`config.mk`:
```
export PLATFORM = asap7
export DESIGN_NAME = qam_symbol_mapper_flat
export DESIGN_NICKNAME = d
export VERILOG_FILES = /design/src/rtl/qam_symbol_mapper_if.sv /design/src/rtl/qam_symbol_mapper.sv /design/src/flat_wrapper.sv
export SDC_FILE = /design/constraint.sdc
export NUM_CORES = 1
export LEC_CHECK = 0
export BUFFER_PORTS_ARGS = -buffer_cell BUFx2_ASAP7_75t_R
export CORE_MARGIN = 2
export CORE_UTILIZATION = 45
export CORNER = BC
export CTS_BUF_LIST = BUFx4_ASAP7_75t_R
export DETAILED_ROUTE_END_ITERATION = 12
export PLACE_DENSITY = 0.69
export SLEW_MARGIN = 20
export SYNTH_ARGS = -nofsm -noshare
export SYNTH_HDL_FRONTEND = slang
export SYNTH_SLANG_ARGS = --single-unit
```
`constraint.sdc`:
```
# times in ps, capacitances in fF
create_clock -name clk -period 270 [get_ports clk]
set_input_delay 13.5 -clock clk [delete_from_list [all_inputs] [get_ports clk]]
set_output_delay 13.5 -clock clk [all_outputs]
set_load 5 [all_outputs]
```
`src/rtl/qam_symbol_mapper_if.sv`:
```
// Symbol output bus between the QAM mapper and the downstream shaping/NCO stage.
// The mapper drives the master side; the consumer drives sym_ready.
interface qam_symbol_mapper_if #(
  parameter int BITS_PER_SYM = 4,
  parameter int AMP_W        = 8
);
  logic signed [AMP_W-1:0]  sym_i;
  logic signed [AMP_W-1:0]  sym_q;
  logic [BITS_PER_SYM-1:0]  sym_bits;
  logic                     sym_valid;
  logic                     sym_ready;

  modport master (output sym_i, output sym_q, output sym_bits, output sym_valid, input  sym_ready);
  modport slave  (input  sym_i, input  sym_q, input  sym_bits, input  sym_valid, output sym_ready);
endinterface

```
`src/rtl/qam_symbol_mapper.sv`:
```
// Pulls PN bits one at a time from m_seq_gen, packs them into square-QAM symbols,
// Gray-maps them to signed I/Q levels and presents them on a valid/ready bus.
module qam_symbol_mapper #(
  parameter int BITS_PER_SYM = 4,
  parameter int AMP_W        = 8,
  parameter int CNT_W        = 16
) (
  input  logic                clk,
  input  logic                rst,
  input  logic                enable,
  output logic                bit_req,
  input  logic                bit_in,
  qam_symbol_mapper_if.master sym_bus,
  output logic [CNT_W-1:0]    sym_cnt,
  output logic                busy
);

  localparam int H    = BITS_PER_SYM / 2;
  localparam int L    = 1 << H;
  localparam int BC_W = $clog2(BITS_PER_SYM + 1);

  typedef enum logic [1:0] {IDLE, REQ, CAP, HOLD} state_t;

  state_t                  state;
  state_t                  state_nxt;
  logic [BITS_PER_SYM-1:0] shreg;
  logic [BC_W-1:0]         bit_cnt;
  logic                    slot_free;
  logic                    hold_xfer;
  logic                    accept;

  // Gray-decode one axis and centre it: index k maps to 2k-(L-1).
  function automatic logic signed [AMP_W-1:0] gray_level(input logic [H-1:0] g);
    logic [H-1:0] k;
    int           lvl;
    k[H-1] = g[H-1];
    for (int n = H - 2; n >= 0; n--) begin
      k[n] = k[n+1] ^ g[n];
    end
    lvl = 2 * int'(k) - (L - 1);
    return AMP_W'(lvl);
  endfunction

  assign slot_free = !sym_bus.sym_valid || sym_bus.sym_ready;
  assign hold_xfer = (state == HOLD) && slot_free;
  assign accept    = sym_bus.sym_valid && sym_bus.sym_ready;
  assign busy      = (state != IDLE);

  always_comb begin
    state_nxt = state;
    case (state)
      IDLE: if (enable) state_nxt = REQ;
      REQ:  state_nxt = CAP;
      CAP:  state_nxt = (bit_cnt == BC_W'(BITS_PER_SYM - 1)) ? HOLD : REQ;
      HOLD: if (slot_free) state_nxt = enable ? REQ : IDLE;
      default: state_nxt = IDLE;
    endcase
  end

  always_ff @(posedge clk) begin
    if (rst) state <= IDLE;
    else     state <= state_nxt;
  end

  // REQ never follows REQ, so the registered pulse is always isolated.
  always_ff @(posedge clk) begin
    if (rst) bit_req <= 1'b0;
    else     bit_req <= (state_nxt == REQ);
  end

  always_ff @(posedge clk) begin
    if (rst) begin
      shreg   <= '0;
      bit_cnt <= '0;
    end else if (state == CAP) begin
      shreg   <= {shreg[BITS_PER_SYM-2:0], bit_in};
      bit_cnt <= bit_cnt + BC_W'(1);
    end else if (hold_xfer) begin
      bit_cnt <= '0;
    end
  end

  // A HOLD transfer in the same cycle as an accept keeps sym_valid high.
  always_ff @(posedge clk) begin
    if (rst) begin
      sym_bus.sym_valid <= 1'b0;
      sym_bus.sym_bits  <= '0;
      sym_bus.sym_i     <= '0;
      sym_bus.sym_q     <= '0;
    end else if (hold_xfer) begin
      sym_bus.sym_valid <= 1'b1;
      sym_bus.sym_bits  <= shreg;
      sym_bus.sym_i     <= gray_level(shreg[BITS_PER_SYM-1:H]);
      sym_bus.sym_q     <= gray_level(shreg[H-1:0]);
    end else if (accept) begin
      sym_bus.sym_valid <= 1'b0;
    end
  end

  always_ff @(posedge clk) begin
    if (rst)         sym_cnt <= '0;
    else if (accept) sym_cnt <= sym_cnt + CNT_W'(1);
  end

endmodule

```
`src/flat_wrapper.sv`:
```
// flat-port wrapper written by rule: the top's interface ports become plain ports
module qam_symbol_mapper_flat 
#(
  parameter int BITS_PER_SYM = 4,
  parameter int AMP_W        = 8,
  parameter int CNT_W        = 16
)
  (clk, rst, enable, bit_req, bit_in, sym_cnt, busy, sym_bus_sym_i, sym_bus_sym_q, sym_bus_sym_bits, sym_bus_sym_valid, sym_bus_sym_ready);
  qam_symbol_mapper_if #(.BITS_PER_SYM(BITS_PER_SYM), .AMP_W(AMP_W)) sym_bus_i ();
  input  logic clk;
  input  logic rst;
  input  logic enable;
  output logic bit_req;
  input  logic bit_in;
  output logic [CNT_W-1:0] sym_cnt;
  output logic busy;
  output wire logic [$bits(sym_bus_i.sym_i)-1:0] sym_bus_sym_i;
  output wire logic [$bits(sym_bus_i.sym_q)-1:0] sym_bus_sym_q;
  output wire logic [$bits(sym_bus_i.sym_bits)-1:0] sym_bus_sym_bits;
  output wire logic [$bits(sym_bus_i.sym_valid)-1:0] sym_bus_sym_valid;
  input wire logic [$bits(sym_bus_i.sym_ready)-1:0] sym_bus_sym_ready;
  assign sym_bus_sym_i = sym_bus_i.sym_i;
  assign sym_bus_sym_q = sym_bus_i.sym_q;
  assign sym_bus_sym_bits = sym_bus_i.sym_bits;
  assign sym_bus_sym_valid = sym_bus_i.sym_valid;
  assign sym_bus_i.sym_ready = sym_bus_sym_ready;
  qam_symbol_mapper #(.BITS_PER_SYM(BITS_PER_SYM), .AMP_W(AMP_W), .CNT_W(CNT_W)) u_core (.clk(clk), .rst(rst), .enable(enable), .bit_req(bit_req), .bit_in(bit_in), .sym_bus(sym_bus_i), .sym_cnt(sym_cnt), .busy(busy));
endmodule
```
* Word level (Yosys, flattened, before mapping) *
Index checks and enable logic that the tools add are counted.

storage, ports and cells
  register bits = 47
  latch bits = 0
  RAM bits = 0
  bits in read-only memories = 0
  input bits = 5
  output and inout bits = 39
  word-level logic and storage cells = 37
  memories kept = 0

operators by class
  add/subtract/negate cells = 4
  $mul = 0
  div/mod/pow operators = 0
  magnitude comparators = 0
  equality and inequality tests = 5
  shift-type cells = 0
  mux-type cells = 9
  bitwise operators = 2
  reduce and logical (&&, ||, !) cells = 8

operator list
  kind                                               number
  adder 16 x 1 -> 16 bit (second input constant)     1
  case mux 2 bit (4 select lines)                    1
  subtractor 3 x 2 -> 4 bit (second input constant)  2
  2-to-1 mux 2 bit                                   3
  2-to-1 mux 3 bit                                   2
  nonzero test 2 bit                                 3
  == test 2 x 1 -> 1 bit (second input constant)     2
  == test 2 bit (second input constant)              2
  adder 3 x 1 -> 3 bit (second input constant)       1
  == test 3 x 2 -> 1 bit (second input constant)     1
  2-to-1 mux 1 bit                                   3
  logical AND 1 bit                                  2
  zero test 2 bit                                    1
  XOR 1 bit                                          2
  zero test 1 bit                                    1
  logical OR 1 bit                                   1

* Logic depth before layout (Yosys ltp) *
  word-level depth = 5
  mapped depth = 5

* Worst setup path after synthesis *
OpenSTA, ideal clock, no wires.

  kind = flip-flop to flip-flop
  from = register u_core.sym_cnt[7]
  to = register u_core.sym_cnt[15]
  arrival time = 163.5 ps
  required time = 255.4 ps
  path slack = 92.0 ps
  stages on the path, launching flop included = 5
  path buffers = 0
  cell sequence = DFFHQNx1 OR3x2 OR5x1 OR5x1 OAI21x1

on the way
  cells in the longest elaborated chain, start to end = 1

RTL lines
  element                 line                      text
  from (decl)             qam_symbol_mapper.sv:14   output logic [CNT_W-1:0] sym_cnt,
  from (signal assigned)  qam_symbol_mapper.sv:102  else if (accept) sym_cnt <= sym_cnt + CNT_W'(1);
  adder 16 x 1 -> 16 bit  qam_symbol_mapper.sv:102

Every way passes these cells.
A chain may end at the register's enable or synchronous reset.

* Final worst setup path *
  from = register u_core.sym_cnt[2]
  to = register u_core.sym_cnt[14]

The elaborated chain is that of the path after synthesis.

==> results list <==
- Placement row count: 27
- Die area: 131 um2
* Final Routed Wirelength: about 460 um
* Count of max-cap constraint violations: 0
- Slew of the pin with the lowest slew margin: roughly 130 ps
* Slew Viols, Final: 0
- RSZ-0062 raised after global routing: false
- Category of the worst setup path capture point: register
* Portion of the clock cycle consumed by the worst path in the final layout: about 73%
* Final worst slack: ~73 ps
- In this run the horizontal extent of the chip is roughly 11 um.
- Synthesized cell area: 25.0 um2
- TritonCTS built the clock tree.
* Fraction of layout cells with a size suffix above 1: about two fifths
* End-of-flow core utilization: approximately 55%
- DRC violation total after the first TritonRoute iteration: roughly 70
- Cells after Synth: 198
- For this run, the number of Yosys warnings is 1.
- Cts bufs inserted: 5
* Average footprint of a synthesized cell: roughly 0.13 um2
- Pre-CTS WS: around 76 ps
- Arrival time of data at the critical path endpoint: 228 ps
* Launching element type of the critical path: register
- Clock root buffer: BUFx4_ASAP7_75t_R
* Count of port buffers added during placement: between 40 and 50
* Pwr/cell area: about 12000 mW/mm2
* Min cycle time layout: ~200 ps
- Tightest Hold Check Type: in2reg
- STA puts the critical path data required time at 301 ps.
* Pin count of the biggest net entering global routing: 29
* Final hold vios: 0
* Deepest clock path buffer count: 2
- Of all nets on the critical path, the largest fanout is 15.
- Count of TritonRoute iterations in the first routing pass: 4
- Via count of the first global-routing pass: roughly 1500
* Standard cell core area: roughly 54 um2
- Effective utilization at floorplan: a little under half
- Number of vias in the routed layout: 1687
* Post-Syn Nets: between 200 and 250
- Post-route clock skew: 2.24 ps
* Placer Congestion: ~0.52
- Postcts setup bufs: 0
- Leakage component of the power: 18.3 nW
- For this run, the top clock speed supported by timing is 5.09 GHz.
- Source-to-sink clock delay at the later pin of the worst-skew pair: approximately 42 ps
- Detail Placement HPWL: between 300 and 400 um
- Relative to the synthesized area, the layout overhead comes to 18.0%.
* Fraction of the yosys area taken by sequential cells: a little over two fifths
* Total power draw: about 0.37 mW
- Worst setup path class: reg2reg
- VDD IR max: between 2 and 2.5 mV
- In this run the remaining antenna-violating nets after routing total 0.
* Gr ovfl total: 0
* Slew margin rel.: between 60% and 70%
* Count of final setup violators: 0
- Flops & latches, synth: 36
* DRC: 0
- Netlist cell types: 31
- Pin placement for this block handled 44 I/O pins.
- Clock transition at the registers of the reported paths: between 15 and 20 ps
- Final net count: 241
- Diode count: 0
- The tree built by TritonCTS fans out to 36 sinks.
* Overall global routing resource usage: 4.27%
- The run finished with clean final reports.
- Adding up every negative setup slack in the final design gives 0 ps.
- From bottom edge to top edge, the die measures around 11 um.
- Via density: around 5.8
* Wire length per cell: roughly 1.6 um
- The first global-routing pass estimated between 700 and 800 um of wire.
- Number of H-tree branching levels: 2
==> registers in the layout, indices dropped and copies added (netlist names) <==
signal and flops:
u_core.sym_bus.sym_q 3, u_core.sym_bus.sym_bits 4, u_core.shreg 4, u_core.sym_cnt 16, u_core.bit_cnt 3, u_core.bit_req 1, u_core.sym_bus.sym_i 2, u_core.sym_bus.sym_valid 1
u_core.state 2
==> worst paths after layout <==
path	startpoint	endpoint	slack (ps)	depth (start not counted)
max	u_core.sym_cnt[2]	u_core.sym_cnt[14]	73	4
min	rst	u_core.sym_bus.sym_bits[3]	2	3
max reg2reg	u_core.sym_cnt[2]	u_core.sym_cnt[14]	73	4
min reg2reg	u_core.sym_bus.sym_bits[1]	u_core.sym_bus.sym_bits[1]	41	1
==> critical path, cell delays in order, from the launching register on <==
cell                  delay [ps]
DFFHQNx1_ASAP7_75t_R          52
OR4x1_ASAP7_75t_R             30
OR4x2_ASAP7_75t_R             52
OR5x1_ASAP7_75t_R             41
OAI21x1_ASAP7_75t_R            7
==> synth_stat cells <==
cell / instances / area [um2]
OR3x2_ASAP7_75t_R: 1 / 0.102
INVx1_ASAP7_75t_R: 39 / 1.71
AND4x1_ASAP7_75t_R: 1 / 0.102
OR5x1_ASAP7_75t_R: 6 / 0.700
OR2x2_ASAP7_75t_R: 5 / 0.437
NAND2x1_ASAP7_75t_R: 10 / 0.875
AO32x1_ASAP7_75t_R: 1 / 0.117
AO21x1_ASAP7_75t_R: 6 / 0.525
AOI21x1_ASAP7_75t_R: 2 / 0.233
AOI211x1_ASAP7_75t_R: 2 / 0.350
OR4x1_ASAP7_75t_R: 1 / 0.102
OA211x2_ASAP7_75t_R: 10 / 1.17
AO31x2_ASAP7_75t_R: 1 / 0.233
BUFx6f_ASAP7_75t_R: 1 / 0.146
OA21x2_ASAP7_75t_R: 7 / 0.714
AND5x1_ASAP7_75t_R: 1 / 0.117
XOR2x2_ASAP7_75t_R: 1 / 0.160
OAI22x1_ASAP7_75t_R: 1 / 0.146
OR4x2_ASAP7_75t_R: 2 / 0.233
BUFx2_ASAP7_75t_R: 15 / 1.09
AO221x1_ASAP7_75t_R: 1 / 0.146
XNOR2x2_ASAP7_75t_R: 5 / 0.802
AND2x2_ASAP7_75t_R: 9 / 0.787
AND3x1_ASAP7_75t_R: 8 / 0.700
NOR3x1_ASAP7_75t_R: 4 / 0.642
AND3x2_ASAP7_75t_R: 1 / 0.102
DFFHQNx1_ASAP7_75t_R: 36 / 10.5
NOR2x1_ASAP7_75t_R: 5 / 0.437
OR2x4_ASAP7_75t_R: 1 / 0.117
OR3x1_ASAP7_75t_R: 8 / 0.700
OAI21x1_ASAP7_75t_R: 7 / 0.816
==> placed cells by master (no fill, tap or decap), types with 6 or more instances in the layout <==
| cell type | n |
|---|---|
| OAI21x1_ASAP7_75t_R | 7 |
| OA211x2_ASAP7_75t_R | 10 |
| AO21x1_ASAP7_75t_R | 6 |
| AND3x1_ASAP7_75t_R | 8 |
| OR5x1_ASAP7_75t_R | 6 |
| NAND2x1_ASAP7_75t_R | 10 |
| AND2x2_ASAP7_75t_R | 9 |
| OR3x1_ASAP7_75t_R | 8 |
| OA21x2_ASAP7_75t_R | 7 |
| DFFHQNx1_ASAP7_75t_R | 36 |
| INVx1_ASAP7_75t_R | 39 |
| BUFx2_ASAP7_75t_R | 47 |
==> final cells by class <==
cell class	count	area, um2
Clock buffer	5	0.510
Clock inverter	3	0.219
Fill cell	313	24.4
Inverter	39	1.71
Multi-Input combinational cell	107	11.6
Sequential cell	36	10.5
Tap cell	54	1.57
Timing Repair Buffer	47	3.43
==> metrics by stage <==
stage	instances	instance area, um2	hold WS (ps)
2_1_floorplan	198	25.0	24.6
3_3_place_gp	279	28.5	34.4
3_5_place_dp	279	28.5	35.2
4_1_cts	291	29.5	0.956
5_1_grt	291	29.5	1.12
6_report	291	29.5	1.93
==> timing repair <==
item,in CTS,in global routing
hold buffers,4,0
gates resized for setup,0,0
endpoints found under the hold margin,8,0
==> power breakdown <==
part | internal (mW) | switching, mW | total (mW)
sequential | 0.206 | 0.00402 | 0.210
combinational | 0.0138 | 0.0194 | 0.0332
clock | 0.0499 | 0.0737 | 0.124
==> cells by family after synthesis <==
kind of cell | count (synthesis) | share of synthesized area [%]
AO/OA/AOI/OAI | 38 | 17.8
XOR/XNOR | 6 | 3.85
buffers and inverters | 55 | 11.8
flip-flops | 36 | 42.0
AND/OR/NAND/NOR | 63 | 24.6
==> metal layers <==
metal / routed length (um) / track usage (%) / vias to the layer above
M1: - / - / 721
M2: 191 / 9.55 / 848
M3: 205 / 7.65 / 88
M4: 36 / 1.82 / 30
M5: 23 / 1.90 / 0
M6: 0 / 0 / 0
M7: 0 / 0 / -
Note: power is estimated with default switching activity, not from simulation.
